### src/rtl/muldiv_unit_if.sv
`default_nettype none
// ============================================================================
//  Module      : muldiv_unit_if
//  Description : Request/response bundle for the iterative multiply/divide
//                unit. The requester side (pipeline) uses the master modport;
//                the muldiv_unit uses the slave modport.
//                Also provides the shared ALU_* op-code defines when the
//                surrounding design has not already supplied them.
//  Signals     : start   - request strobe (sampled only while idle)
//                op      - 5-bit ALU op code
//                a, b    - rs1 / rs2 operands
//                flush   - abort in-flight operation
//                busy    - unit not idle
//                done    - one-cycle completion pulse
//                result  - final value, held until the next completion/reset
//                illegal - qualifies done: op code was not supported
//  Revision    : 1.0 - initial release
// ============================================================================

`ifndef ALU_MUL
`define ALU_MUL    5'd16
`define ALU_MULH   5'd17
`define ALU_MULHSU 5'd18
`define ALU_MULHU  5'd19
`define ALU_DIV    5'd20
`define ALU_DIVU   5'd21
`define ALU_REM    5'd22
`define ALU_REMU   5'd23
`endif

interface muldiv_unit_if;
    logic        start;
    logic [4:0]  op;
    logic [31:0] a;
    logic [31:0] b;
    logic        flush;
    logic        busy;
    logic        done;
    logic [31:0] result;
    logic        illegal;

    modport master (
        output start, op, a, b, flush,
        input  busy, done, result, illegal
    );

    modport slave (
        input  start, op, a, b, flush,
        output busy, done, result, illegal
    );
endinterface

`default_nettype wire

### src/rtl/muldiv_unit.sv
`default_nettype none
// ============================================================================
//  Module      : muldiv_unit
//  Description : Iterative RV32M multiply/divide unit. Multiplies with a
//                32-step shift-add on operand magnitudes; divides with a
//                32-step restoring divider on magnitudes. Signs are applied
//                once the iterations finish. Divide-by-zero, signed overflow
//                and unsupported op codes complete in a single cycle.
//  Ports       : clk  - clock, rising edge
//                rst  - synchronous active-high reset
//                bus  - muldiv_unit_if.slave request/response bundle
//  Config      : MULDIV_DIV_EN - when defined, DIV/DIVU/REM/REMU are built;
//                otherwise those codes complete as illegal ops.
//  Revision    : 1.0 - initial release
// ============================================================================

`ifndef ALU_MUL
`define ALU_MUL    5'd16
`define ALU_MULH   5'd17
`define ALU_MULHSU 5'd18
`define ALU_MULHU  5'd19
`define ALU_DIV    5'd20
`define ALU_DIVU   5'd21
`define ALU_REM    5'd22
`define ALU_REMU   5'd23
`endif

module muldiv_unit (
    input  logic         clk,
    input  logic         rst,
    muldiv_unit_if.slave bus
);

    localparam logic [1:0] S_IDLE = 2'd0;
    localparam logic [1:0] S_MUL  = 2'd1;
`ifdef MULDIV_DIV_EN
    localparam logic [1:0] S_DIV  = 2'd2;
`endif
    localparam logic [1:0] S_DONE = 2'd3;

    localparam logic [4:0] C_LAST_ITER = 5'd31;

    // ------------------------------------------------------------------
    // State
    // ------------------------------------------------------------------
    logic [1:0]  state_q,   state_d;
    logic [4:0]  cnt_q,     cnt_d;
    logic [31:0] mcand_q,   mcand_d;    // multiplicand or divisor magnitude
    logic [63:0] prod_q,    prod_d;     // {acc/remainder, multiplier/quotient}
    logic        neg_q,     neg_d;      // negate the selected result at the end
    logic        res_hi_q,  res_hi_d;   // deliver upper half of prod_q
    logic        ill_q,     ill_d;      // pending illegal flag for this request
    logic [31:0] result_q,  result_d;
    logic        done_q,    done_d;
    logic        illegal_q, illegal_d;
`ifdef MULDIV_DIV_EN
    logic        div_op_q,  div_op_d;   // sign fix is 32-bit for divide ops
`endif

    // ------------------------------------------------------------------
    // Op decode of the incoming request
    // ------------------------------------------------------------------
    logic w_is_mul;
    logic w_a_signed;
    logic w_b_signed;
    logic w_take_hi;
`ifdef MULDIV_DIV_EN
    logic w_is_div;
    logic w_is_rem;
    logic w_ovf;
`endif

    always_comb begin
        w_is_mul   = 1'b0;
        w_a_signed = 1'b0;
        w_b_signed = 1'b0;
        w_take_hi  = 1'b0;
`ifdef MULDIV_DIV_EN
        w_is_div   = 1'b0;
        w_is_rem   = 1'b0;
`endif
        case (bus.op)
            `ALU_MUL: begin
                w_is_mul = 1'b1;
            end
            `ALU_MULH: begin
                w_is_mul   = 1'b1;
                w_a_signed = 1'b1;
                w_b_signed = 1'b1;
                w_take_hi  = 1'b1;
            end
            `ALU_MULHSU: begin
                w_is_mul   = 1'b1;
                w_a_signed = 1'b1;
                w_take_hi  = 1'b1;
            end
            `ALU_MULHU: begin
                w_is_mul  = 1'b1;
                w_take_hi = 1'b1;
            end
`ifdef MULDIV_DIV_EN
            `ALU_DIV: begin
                w_is_div   = 1'b1;
                w_a_signed = 1'b1;
                w_b_signed = 1'b1;
            end
            `ALU_DIVU: begin
                w_is_div = 1'b1;
            end
            `ALU_REM: begin
                w_is_div   = 1'b1;
                w_is_rem   = 1'b1;
                w_a_signed = 1'b1;
                w_b_signed = 1'b1;
            end
            `ALU_REMU: begin
                w_is_div = 1'b1;
                w_is_rem = 1'b1;
            end
`endif
            default: ;
        endcase
    end

    logic        w_a_neg;
    logic        w_b_neg;
    logic [31:0] w_a_mag;
    logic [31:0] w_b_mag;

    assign w_a_neg = w_a_signed & bus.a[31];
    assign w_b_neg = w_b_signed & bus.b[31];
    assign w_a_mag = w_a_neg ? (~bus.a + 32'd1) : bus.a;
    assign w_b_mag = w_b_neg ? (~bus.b + 32'd1) : bus.b;

`ifdef MULDIV_DIV_EN
    // Only the signed forms can overflow; both divide and remainder care.
    assign w_ovf = w_a_signed && (bus.a == 32'h8000_0000) && (bus.b == 32'hFFFF_FFFF);
`endif

    // ------------------------------------------------------------------
    // Datapath steps
    // ------------------------------------------------------------------
    // Shift-add: add multiplicand into the upper half when the current
    // multiplier LSB is set, then shift the 65-bit {carry,acc,mplier} right.
    logic [32:0] w_add;
    logic [63:0] w_mul_step;

    assign w_add      = {1'b0, prod_q[63:32]} + {1'b0, mcand_q};
    assign w_mul_step = prod_q[0] ? {w_add, prod_q[31:1]} : {1'b0, prod_q[63:1]};

`ifdef MULDIV_DIV_EN
    // Restoring divide: shift the next dividend bit into the remainder and
    // keep the trial difference when it does not borrow. The remainder stays
    // below the divisor, so the shifted value never needs more than 33 bits.
    logic [32:0] w_shift;
    logic [32:0] w_diff;
    logic [63:0] w_div_step;

    assign w_shift    = {prod_q[63:32], prod_q[31]};
    assign w_diff     = w_shift - {1'b0, mcand_q};
    assign w_div_step = w_diff[32] ? {w_shift[31:0], prod_q[30:0], 1'b0}
                                   : {w_diff[31:0],  prod_q[30:0], 1'b1};
`endif

    // Final sign fix. Multiplies negate the full 64-bit product before
    // selecting a half; divides negate only the selected 32-bit half.
    logic [63:0] w_prod_neg;
    logic [31:0] w_sel;
    logic [31:0] w_final;

    assign w_prod_neg = ~prod_q + 64'd1;
    assign w_sel      = res_hi_q ? prod_q[63:32] : prod_q[31:0];

    always_comb begin
        w_final = w_sel;
        if (neg_q) begin
            w_final = res_hi_q ? w_prod_neg[63:32] : w_prod_neg[31:0];
`ifdef MULDIV_DIV_EN
            if (div_op_q) begin
                w_final = ~w_sel + 32'd1;
            end
`endif
        end
    end

    // ------------------------------------------------------------------
    // Next-state logic
    // ------------------------------------------------------------------
    always_comb begin
        state_d   = state_q;
        cnt_d     = cnt_q;
        mcand_d   = mcand_q;
        prod_d    = prod_q;
        neg_d     = neg_q;
        res_hi_d  = res_hi_q;
        ill_d     = ill_q;
        result_d  = result_q;
        done_d    = 1'b0;
        illegal_d = 1'b0;
`ifdef MULDIV_DIV_EN
        div_op_d  = div_op_q;
`endif

        case (state_q)
            S_IDLE: begin
                if (bus.start && !bus.flush) begin
                    cnt_d    = 5'd0;
                    neg_d    = 1'b0;
                    ill_d    = 1'b0;
                    res_hi_d = 1'b0;
                    mcand_d  = w_a_mag;
                    prod_d   = {32'd0, w_b_mag};
`ifdef MULDIV_DIV_EN
                    div_op_d = 1'b0;
`endif
                    if (w_is_mul) begin
                        state_d  = S_MUL;
                        neg_d    = w_a_neg ^ w_b_neg;
                        res_hi_d = w_take_hi;
                    end
`ifdef MULDIV_DIV_EN
                    else if (w_is_div) begin
                        div_op_d = 1'b1;
                        // Fast-path values are parked in the low half with
                        // no sign fix, so DONE delivers them unchanged.
                        if (bus.b == 32'd0) begin
                            state_d = S_DONE;
                            prod_d  = {32'd0, (w_is_rem ? bus.a : 32'hFFFF_FFFF)};
                        end else if (w_ovf) begin
                            state_d = S_DONE;
                            prod_d  = {32'd0, (w_is_rem ? 32'd0 : 32'h8000_0000)};
                        end else begin
                            state_d  = S_DIV;
                            mcand_d  = w_b_mag;
                            prod_d   = {32'd0, w_a_mag};
                            neg_d    = w_is_rem ? w_a_neg : (w_a_neg ^ w_b_neg);
                            res_hi_d = w_is_rem;
                        end
                    end
`endif
                    else begin
                        state_d = S_DONE;
                        prod_d  = 64'd0;
                        ill_d   = 1'b1;
                    end
                end
            end

            S_MUL: begin
                prod_d = w_mul_step;
                cnt_d  = cnt_q + 5'd1;
                if (cnt_q == C_LAST_ITER) begin
                    state_d = S_DONE;
                end
            end

`ifdef MULDIV_DIV_EN
            S_DIV: begin
                prod_d = w_div_step;
                cnt_d  = cnt_q + 5'd1;
                if (cnt_q == C_LAST_ITER) begin
                    state_d = S_DONE;
                end
            end
`endif

            S_DONE: begin
                // Result and flags are registered on the way out, so the
                // done pulse appears in the cycle after DONE.
                state_d   = S_IDLE;
                result_d  = w_final;
                done_d    = 1'b1;
                illegal_d = ill_q;
            end

            default: begin
                state_d = S_IDLE;
            end
        endcase

        // A kill drops the operation without touching the visible result.
        if ((state_q != S_IDLE) && bus.flush) begin
            state_d   = S_IDLE;
            result_d  = result_q;
            done_d    = 1'b0;
            illegal_d = 1'b0;
        end
    end

    // ------------------------------------------------------------------
    // Registers
    // ------------------------------------------------------------------
    always_ff @(posedge clk) begin
        if (rst) begin
            state_q   <= S_IDLE;
            cnt_q     <= 5'd0;
            mcand_q   <= 32'd0;
            prod_q    <= 64'd0;
            neg_q     <= 1'b0;
            res_hi_q  <= 1'b0;
            ill_q     <= 1'b0;
            result_q  <= 32'd0;
            done_q    <= 1'b0;
            illegal_q <= 1'b0;
`ifdef MULDIV_DIV_EN
            div_op_q  <= 1'b0;
`endif
        end else begin
            state_q   <= state_d;
            cnt_q     <= cnt_d;
            mcand_q   <= mcand_d;
            prod_q    <= prod_d;
            neg_q     <= neg_d;
            res_hi_q  <= res_hi_d;
            ill_q     <= ill_d;
            result_q  <= result_d;
            done_q    <= done_d;
            illegal_q <= illegal_d;
`ifdef MULDIV_DIV_EN
            div_op_q  <= div_op_d;
`endif
        end
    end

    assign bus.busy    = (state_q != S_IDLE);
    assign bus.done    = done_q;
    assign bus.result  = result_q;
    assign bus.illegal = illegal_q;

endmodule

`default_nettype wire

### src/flat_wrapper.sv
// flat-port wrapper written by rule: the top's interface ports become plain ports
module muldiv_unit_flat 
  (clk, rst, bus_start, bus_op, bus_a, bus_b, bus_flush, bus_busy, bus_done, bus_result, bus_illegal);
  muldiv_unit_if bus_i ();
  input  logic clk;
  input  logic rst;
  input wire logic [$bits(bus_i.start)-1:0] bus_start;
  input wire logic [$bits(bus_i.op)-1:0] bus_op;
  input wire logic [$bits(bus_i.a)-1:0] bus_a;
  input wire logic [$bits(bus_i.b)-1:0] bus_b;
  input wire logic [$bits(bus_i.flush)-1:0] bus_flush;
  output wire logic [$bits(bus_i.busy)-1:0] bus_busy;
  output wire logic [$bits(bus_i.done)-1:0] bus_done;
  output wire logic [$bits(bus_i.result)-1:0] bus_result;
  output wire logic [$bits(bus_i.illegal)-1:0] bus_illegal;
  assign bus_i.start = bus_start;
  assign bus_i.op = bus_op;
  assign bus_i.a = bus_a;
  assign bus_i.b = bus_b;
  assign bus_i.flush = bus_flush;
  assign bus_busy = bus_i.busy;
  assign bus_done = bus_i.done;
  assign bus_result = bus_i.result;
  assign bus_illegal = bus_i.illegal;
  muldiv_unit u_core (.clk(clk), .rst(rst), .bus(bus_i));
endmodule
### config.mk
export PLATFORM = ihp-sg13g2
export DESIGN_NAME = muldiv_unit_flat
export DESIGN_NICKNAME = d
export VERILOG_FILES = /design/src/rtl/muldiv_unit_if.sv /design/src/rtl/muldiv_unit.sv /design/src/flat_wrapper.sv
export SDC_FILE = /design/constraint.sdc
export NUM_CORES = 1
export LEC_CHECK = 0
export BUFFER_PORTS_ARGS = -buffer_cell sg13g2_buf_2
export CORE_UTILIZATION = 25
export CTS_CLUSTER_DIAMETER = 100
export DETAILED_ROUTE_END_ITERATION = 12
export PLACE_DENSITY = 0.46
export SKIP_LAST_GASP = 1
export SYNTH_ARGS = -nofsm -noshare
export SYNTH_HDL_FRONTEND = slang
export SYNTH_SLANG_ARGS = --single-unit
### constraint.sdc
create_clock -name clk -period 5.4 [get_ports clk]
set_clock_uncertainty 0.2 [all_clocks]
set_input_delay 1.08 -clock clk [delete_from_list [all_inputs] [get_ports clk]]
set_output_delay 1.08 -clock clk [all_outputs]
set_load 0.02 [all_outputs]
==> results of run 1 <==
cells in the final DEF (no fill, tap or decap), types with 14 or more instances in the layout:
| cell type | netlist | final |
|---|---|---|
| tiehi | 1 | 140 |
| a21oi_1 | 105 | 105 |
| or2_1 | 23 | 23 |
| xnor2_1 | 132 | 132 |
| buf_16 | 0 | 16 |
| nand3_1 | 34 | 34 |
| dfrbpq_1 | 140 | 140 |
| nand2_1 | 161 | 161 |
| xor2_1 | 41 | 41 |
| buf_8 | 1 | 33 |
| nand2b_1 | 16 | 16 |
| o21ai_1 | 109 | 109 |
| buf_1 | 125 | 99 |
| a22oi_1 | 57 | 57 |
| inv_1 | 65 | 77 |
| buf_2 | 1 | 107 |
| nand3b_1 | 14 | 14 |
| and2_1 | 15 | 15 |
| nor3_1 | 72 | 72 |
| a221oi_1 | 20 | 20 |
| nor2_1 | 197 | 197 |
critical path, cell delays in order:
cell      delay, ps
buf_2            90
nor4_2          200
and4_1          240
and4_1          190
nand2b_1        110
or4_1           220
or4_1           220
nor3_2          120
nand4_1         160
or2_1           160
nor3_1          160
nand3_1         150
nor2_1          130
a21oi_1         120
nor3_1          120
a21oi_1          50
nor2_1           60
through the flow:
step	std cells	hold WS (ps)	area [um^2]	worst slack [ps]	total power [mW]
4_1_cts	1685	79.1	22100	1850	3.07
5_1_grt	1685	94.6	22100	1550	3.16
2_1_floorplan	1549	56.1	19800	1880	1.67
3_5_place_dp	1624	76.2	20500	1440	1.76
3_3_place_gp	1624	73.7	20500	1480	1.76
6_report	1685	75.2	22100	1870	3.05
kinds of logic after synthesis:
group	synth area share [%]
simple gates	26.8
compound gates	15.9
buf+inv	7.20
xor+xnor	13.4
flops	36.5
mux	0.193
other cells	0.0386
routing by layer:
layer	global-route usage, %	up-vias	part of all wire, %
Metal1	-	5230	-
Metal2	14.9	4198	55
Metal3	10.0	85	44
Metal4	0	0	1.2
Metal5	0	-	0
area by class of cell:
cell class	count	area, um^2
fill	5146	52400
multi-input combinational	1073	10600
sequential	140	6860
timing repair buffer	206	1690
clock buffer	49	1500
tie	140	1020
inverter	65	354
clock inverter	12	65.3
registers in the layout (all words and copies together), names as in the netlist:
| name | count |
|---|---|
| u_core.cnt_q | 5 |
| u_core.mcand_q | 32 |
| u_core.bus.done | 1 |
| u_core.res_hi_q | 1 |
| u_core.neg_q | 1 |
| u_core.prod_q | 64 |
| u_core.bus.illegal | 1 |
| u_core.state_q | 2 |
| u_core.ill_q | 1 |
| u_core.bus.result | 32 |
power by group:
part           total, mW  internal, mW  switching, mW
logic              0.275         0.102          0.173
clock network       1.30         0.885          0.411
registers           1.47          1.44         0.0279
worst paths after layout:
kind,to,slack (ps),cells after the start,start
hold reg to reg,u_core.bus.illegal$_SDFF_PP0_,80,1,u_core.ill_q$_SDFFE_PP0P_
setup / recovery,u_core.mcand_q[31]$_SDFFE_PP0P_,1870,17,bus_a[0]
hold / removal,u_core.bus.illegal$_SDFF_PP0_,80,1,u_core.ill_q$_SDFFE_PP0P_
setup reg to reg,u_core.bus.result[31]$_SDFFE_PP0P_,1920,16,u_core.prod_q[1]$_SDFFE_PP0P_
==> impl_metrics.yaml, run 1 <==
status:
  outcome: "complete, but fails checks"
  failed_checks: "max-fanout violations"
routing:
  drc: 0
  drt-metal2-wl_um: 24500
  route.detailed.wl_per_inst_um: 26.5
  wl_metal3_um: 19500
  wl_metal4_um: 526
  routed_wl_um: 44600
  drtPass1Iterations: 4
  antenna_left: 0
  drt_iter0_markers: 355
  via_per_inst: 5.65
  vias: 9513
floorplan:
  start_util_pct: 25.2
  coreArea_um2: 74500
  die_height_um: 309
  ios: 108
  dieArea_um2: 95500
  die_w_um: 309
  rows: 72
  tap_cells: 0
clock_network:
  htree_levels: 5
  cts_buffers: 49
  ctsHoldBuffers: 0
  cts_max_path_buffers: 3
  path_clk_slew_ps: 30
  cts_resized: 0
  clock_sinks: 140
  cts_root_buf: "buf_8"
  postCtsSetupBuffers: 0
  insertion_delay_ps: 380
  cts_tree: "done"
sta:
  period_share_pct: 65.4
  max_freq_ghz: 0.283
  grt_setup_unrepaired: "no"
  layout_min_cycle_time_ps: 3530
  maxSlewViolCount: 0
  slew_headroom_pct: 76.8
  hold_viol: 0
  drv_fanout: 1
  finalSetupTns_ps: 0
  tightest_slew_ps: 581
  finalSetupViolCount: 0
grt:
  grt_overflow: 0
  grt_first_pass_wirelength_um: 67900
  grt_pass1_vias: 10056
  grt_max_degree: 17
  grt_use_total_pct: 6.12
  antenna_found_initial: 0
synthesis:
  syn_avg_cell_area_um2: 13.3
  synth.yosys.seq_area_share_pct: 36.5
  ys_top_cells_by_area: "dfrbpq_1, xnor2_1, nor2_1"
  synth_top_area_share_pct: 36.5
  ys.flop_type: "dfrbpq_1"
  synth-seq-cells: 140
  synthDistinctLibCells: 33
  synthTopCellsByCount: "nor2_1, nand2_1, dfrbpq_1, xnor2_1, buf_1"
  synth.most_common_cell: "nor2_1"
  ys_warn_count: 1
  syn_area_um2: 18800
  synthCells: 1410
  synth_top_area_cell: "dfrbpq_1"
power_and_ir_drop:
  power_density_nw_per_um2: 138
  peakVddDrop_v: 0.00621
  cellLeakagePower_nw: 3340
critical_path:
  cp_max_fo: 5
  crit_type: "input pin to flip-flop"
  crit_path_start_kind: "input pin"
  crit_path_end_kind: "flip-flop"
  worstPathArrival_ps: 3580
  worstPathRequired_ps: 5450
placed_design:
  dp_hpwl_um: 36000
  io_buffers: 107
  gp_congestion: 0.492
hold_path:
  min_path_type: "flip-flop to flip-flop"
final_layout:
  layout.nets: 1748
  n_antenna_cell: 0
  finalCoreUtilization_pct: 29.6
  drive_gt1_share_pct: 9.73
  area_growth_pct: 17.4
flow_run:
  cap_violations: 0
Power figures use the tool's default switching activity.
==> run 2, diff against run 1 <==
Settings changed: ABC_AREA set to 1, PLACE_DENSITY 0.46 to 0.47.
Clock period 5.4 ns to 3.2 ns, I/O delays scaled along.
==> run 2 against run 1 <==
  * The flow finishes with violations (max-fanout violations, negative setup slack)
  * Largest cell class unchanged
  * Synthesized cell count rose by 13%
  * Sequential power rose by 90%
  * Utilization rose by 4.0 points
  * Highest routed layer unchanged
  * Critical endpoint is now u_core.prod_q[14]$_SDFFE_PP0P_
==> impl_metrics.yaml, run 2 <==
power_and_ir_drop:
  design_power_total_mw: 8.20
  p_sw_share_pct: 29.1
  clockPowerShare_pct: 37.0
  power_density_nw_per_um2: 318
  p_switching_mw: 2.39
  cellLeakagePower_nw: 3280
  internal_power_mw: 5.81
  p_comb_share_pct: 28.9
  pwr-share-seq_pct: 34.1
  peakVddDrop_v: 0.0114
critical_path:
  crit_path_max_incr_delay_ps: 130
  r2r_end: "u_core.bus.result[29]$_SDFFE_PP0P_"
  critPathSlowestCell: "or2_1"
  worstPathRequired_ps: 3160
  crit_path_end_kind: "flip-flop"
  cp_max_fo: 2
  worstPathArrival_ps: 3630
  crit_type: "input pin to flip-flop"
  reg2reg_depth: 34
  timing.critical_path.mode_cell: "buf_1"
  reg2reg_setup_slack_ps: -210
  reg2reg_from: "u_core.prod_q[0]$_SDFFE_PP0P_"
  crit_path_start_kind: "input pin"
floorplan:
  die_height_um: 314
  coreArea_um2: 76800
  tap_cells: 0
  ios: 108
  start_util_pct: 25.3
  die_w_um: 314
  rows: 73
  dieArea_um2: 98500
final_layout:
  layout_common_cells: "buf_1, nand2_1, a21oi_1"
  n_antenna_cell: 0
  layout.nets: 2208
  largest_register_ffs: 64
  final_common_cell: "buf_1"
  area_growth_pct: 32.8
  instances_no_fill: 2145
  drive_gt1_share_pct: 13.9
  design_area_um2: 25800
  finalCoreUtilization_pct: 33.6
  registers.top_by_ff_count: "u_core.prod_q"
synthesis:
  synth_top_area_share_pct: 35.3
  synth_top_area_cell: "dfrbpq_1"
  synth.yosys.seq_area_share_pct: 35.3
  synth-seq-cells: 140
  syn_avg_cell_area_um2: 12.2
  synth.most_common_cell: "nand2_1"
  ys.flop_type: "dfrbpq_1"
  syn_area_um2: 19400
  synthDistinctLibCells: 33
  ys_top_cells_by_area: "dfrbpq_1, nand2_1, a21oi_1"
  ys_warn_count: 1
  synthTopCellsByCount: "nand2_1, a21oi_1, inv_1, dfrbpq_1, nor2_1"
  synthCells: 1587
sta:
  maxSlewViolCount: 0
  layout_min_cycle_time_ps: 3670
  drv_fanout: 1
  finalSetupViolCount: 28
  fin_ws_ps: -467
  period_share_pct: 115
  grt_setup_unrepaired: "yes"
  max_freq_ghz: 0.273
  tightest_slew_ps: 424
  finalSetupTns_ps: -4470
  slew_headroom_pct: 83.1
  hold_viol: 0
  hold_slack_ps: 95.2
clock_network:
  clock_sinks: 140
  ctsHoldBuffers: 0
  cts_root_buf: "buf_16"
  path_clk_slew_ps: 20
  cts_buffers: 49
  htree_levels: 5
  cts_max_path_buffers: 3
  insertion_delay_ps: 300
  cts_tree: "done"
placed_design:
  gp_congestion: 0.471
  placed_cell_area_um2: 22100
  place_ws_ps: -542
  io_buffers: 107
  dp_hpwl_um: 40100
  place_inst: 1951
status:
  outcome: "complete, but fails checks"
  failed_checks: "max-fanout violations, negative setup slack"
hold_path:
  min_from: "u_core.cnt_q[4]$_SDFFE_PP0P_"
  holdPathEnd: "u_core.cnt_q[4]$_SDFFE_PP0P_"
  min_path_type: "flip-flop to flip-flop"
  hold_depth: 2
routing:
  route.detailed.wl_per_inst_um: 24.0
  drtPass1Iterations: 5
  routed_wl_um: 51500
  via_per_inst: 5.39
  drt_iter0_markers: 510
  vias: 11566
  antenna_left: 0
  drc: 0
grt:
  grt_pass1_vias: 11733
  grt_overflow: 0
  grt_first_pass_wirelength_um: 78500
  grt_max_degree: 17
  antenna_found_initial: 0
  grt_use_total_pct: 6.79
flow_run:
  cap_violations: 0
run 2: what timing repair did:
action | CTS | global route
gates resized for setup | 6 | 85
setup buffers | 81 | 85
setup endpoints to repair | 21 | 49
pin swaps | 5 | 61
run 2: worst max-delay path by stage:
| stage | from | end | slack, ps | cells after the start |
|---|---|---|---|---|
| 2_1_floorplan | bus_b[1] | u_core.prod_q[31]$_SDFFE_PP0P_ | -260 | 31 |
| 3_3_place_gp | bus_b[1] | u_core.prod_q[31]$_SDFFE_PP0P_ | -490 | 32 |
| 3_5_place_dp | bus_b[1] | u_core.prod_q[31]$_SDFFE_PP0P_ | -540 | 32 |
| 4_1_cts | u_core.prod_q[0]$_SDFFE_PP0P_ | u_core.bus.result[27]$_SDFFE_PP0P_ | -180 | 32 |
| 5_1_grt | bus_b[0] | u_core.prod_q[14]$_SDFFE_PP0P_ | -700 | 41 |
| 6_report | bus_b[0] | u_core.prod_q[14]$_SDFFE_PP0P_ | -470 | 41 |
run 2: metal layers:
layer   global-route usage [%]  vias to the layer above  wire length (um)
Metal1                       -                     6280                 -
Metal2                    17.4                     5090             29200
Metal3                    10.3                      196             20800
Metal4                   0.165                        0              1430
Metal5                       0                        -                 0
run 2: layout make-up:
cell class	count	area, um^2
clock inverter	12	65.3
multi-input combinational	1184	10900
sequential	140	6870
clock buffer	49	2220
inverter	158	925
fill	5299	51000
tie	140	1020
timing repair buffer	462	3760
run 2: cell families after synthesis:
group | synth area share, %
simple gates | 28.7
compound gates | 20.1
buf+inv | 9.85
flops | 35.3
xor+xnor | 6.05
other cells | 0.0374
run 2: critical path: cells and delay by family:
family / cells / cell delay, ps
buffers and inverters: 25 / 1690
and+or+nand+nor: 14 / 1160
xor gates and xnor gates: 1 / 100
AOI/OAI and AO/OA: 1 / 60
run 2: power by group through the flow:
stage	clock (mW)	sequential, mW	combinational (mW)
after floorplan	0	2.76	1.42
after global placement	0	2.81	2.15
after detailed placement	0	2.81	2.16
after CTS	3.08	2.80	2.19
after global routing	3.17	2.82	2.67
final	3.04	2.80	2.37
==> run 3, diff against run 2 <==
Settings changed: PLACE_DENSITY 0.47 to 0.46.
Clock period 3.2 ns to 4.49 ns, I/O delays scaled along.
==> run 3 against run 2 <==
  * Cell area fell by 8.9%
  * The flow finishes with violations (max-fanout violations)
  * Critical endpoint is now u_core.prod_q[31]$_SDFFE_PP0P_
  * Clock power fell by 29%
  * Global-route usage fell by 0.42 points
==> impl_metrics.yaml, run 3 (synthesized netlist as in run 2, its figures left out) <==
routing:
  drtPass1Iterations: 4
  route.detailed.wl_per_inst_um: 24.8
  vias: 10611
  antenna_left: 0
  routed_wl_um: 47300
  drc: 0
  drt_iter0_markers: 384
  via_per_inst: 5.58
final_layout:
  fillers: 5375
  drive_gt1_share_pct: 10.2
  registers.top_by_ff_count: "u_core.prod_q"
  largest_register_ffs: 64
  final_common_cell: "nand2_1"
  finalCoreUtilization_pct: 30.6
  area_growth_pct: 20.9
  n_antenna_cell: 0
  layout_common_cells: "nand2_1, a21oi_1, inv_1"
  layout.nets: 1966
sta:
  finalSetupViolCount: 0
  fin_ws_ps: 500
  drv_fanout: 1
  grt_setup_unrepaired: "no"
  period_share_pct: 88.9
  max_freq_ghz: 0.251
  finalSetupTns_ps: 0
  hold_slack_ps: 80.8
  slew_headroom_pct: 85.4
  tightest_slew_ps: 365
  hold_viol: 0
  layout_min_cycle_time_ps: 3990
  maxSlewViolCount: 0
placed_design:
  dp_hpwl_um: 38700
  io_buffers: 107
  gp_congestion: 0.475
  place_ws_ps: 84.9
floorplan:
  rows: 73
  start_util_pct: 25.3
  coreArea_um2: 76800
  ios: 108
  die_height_um: 314
  die_w_um: 314
  dieArea_um2: 98500
  tap_cells: 0
clock_network:
  cts_tree: "done"
  ctsHoldBuffers: 0
  clock_sinks: 140
  cts_max_path_buffers: 3
  path_clk_slew_ps: 20
  cts_root_buf: "buf_16"
  htree_levels: 5
  cts_buffers: 49
  insertion_delay_ps: 300
grt:
  grt_use_total_pct: 6.37
  grt_max_degree: 17
  grt_pass1_vias: 10999
  grt_overflow: 0
  antenna_found_initial: 0
  grt_first_pass_wirelength_um: 72900
critical_path:
  crit_type: "input pin to flip-flop"
  cp_max_fo: 4
  worstPathRequired_ps: 4440
  crit_path_end_kind: "flip-flop"
  crit_path_max_incr_delay_ps: 150
  crit_path_start_kind: "input pin"
  worstPathArrival_ps: 3940
  critPathSlowestCell: "nand3_1"
flow_run:
  cap_violations: 0
power_and_ir_drop:
  power_density_nw_per_um2: 235
  peakVddDrop_v: 0.00530
  design_power_total_mw: 5.52
  cellLeakagePower_nw: 3400
status:
  outcome: "complete, but fails checks"
  failed_checks: "max-fanout violations"
hold_path:
  min_path_type: "flip-flop to flip-flop"
run 3: layout make-up:
cell class                 instances  area, um^2  area share (%)
clock buffer                      49        2220            9.46
inverter                         158         873            3.71
clock inverter                    12        65.3           0.278
tie                              140        1020            4.32
multi-input combinational       1184       10700            45.4
sequential                       140        6860            29.2
timing repair buffer             220        1790            7.63
run 3: critical path, delay by kind of cell:
family          cells  cell delay (ps)
compound gates      2              240
buf+inv             1               80
simple gates       29             2720
run 3: layer usage:
metal   track usage [%]  wire length, um  up-vias
Metal1                -                -     5809
Metal2             16.3            27100     4701
Metal5                0                0        -
Metal4                0              557        0
Metal3             9.79            19600      101
run 3: worst paths after layout:
kind,endpoint,from,cells past startpoint,slack (ps)
max,u_core.prod_q[31]$_SDFFE_PP0P_,bus_b[0],32,500
max reg2reg,u_core.bus.result[31]$_SDFFE_PP0P_,u_core.prod_q[1]$_SDFFE_PP0P_,30,550
min reg2reg,u_core.bus.illegal$_SDFF_PP0_,u_core.ill_q$_SDFFE_PP0P_,1,80
min,u_core.bus.illegal$_SDFF_PP0_,u_core.ill_q$_SDFFE_PP0P_,1,80
run 3: timing repair:
item / CTS / global route
gates resized for setup: 0 / 4
setup buffers: 0 / 1
setup endpoints to repair: 0 / 2
endpoints found under the hold margin: 0 / 0
run 3: metrics by stage:
stage	area, um^2	cells
detailed placement	21200	1841
CTS	23500	1902
floorplan	20400	1726
global placement	21200	1841
finish	23500	1903
global route	23500	1903
run 3: power breakdown:
| group | total (mW) | switching, mW | internal, mW |
|---|---|---|---|
| Clock | 2.16 | 0.571 | 1.59 |
| Sequential | 2.01 | 0.109 | 1.90 |
| Combinational | 1.35 | 0.913 | 0.438 |
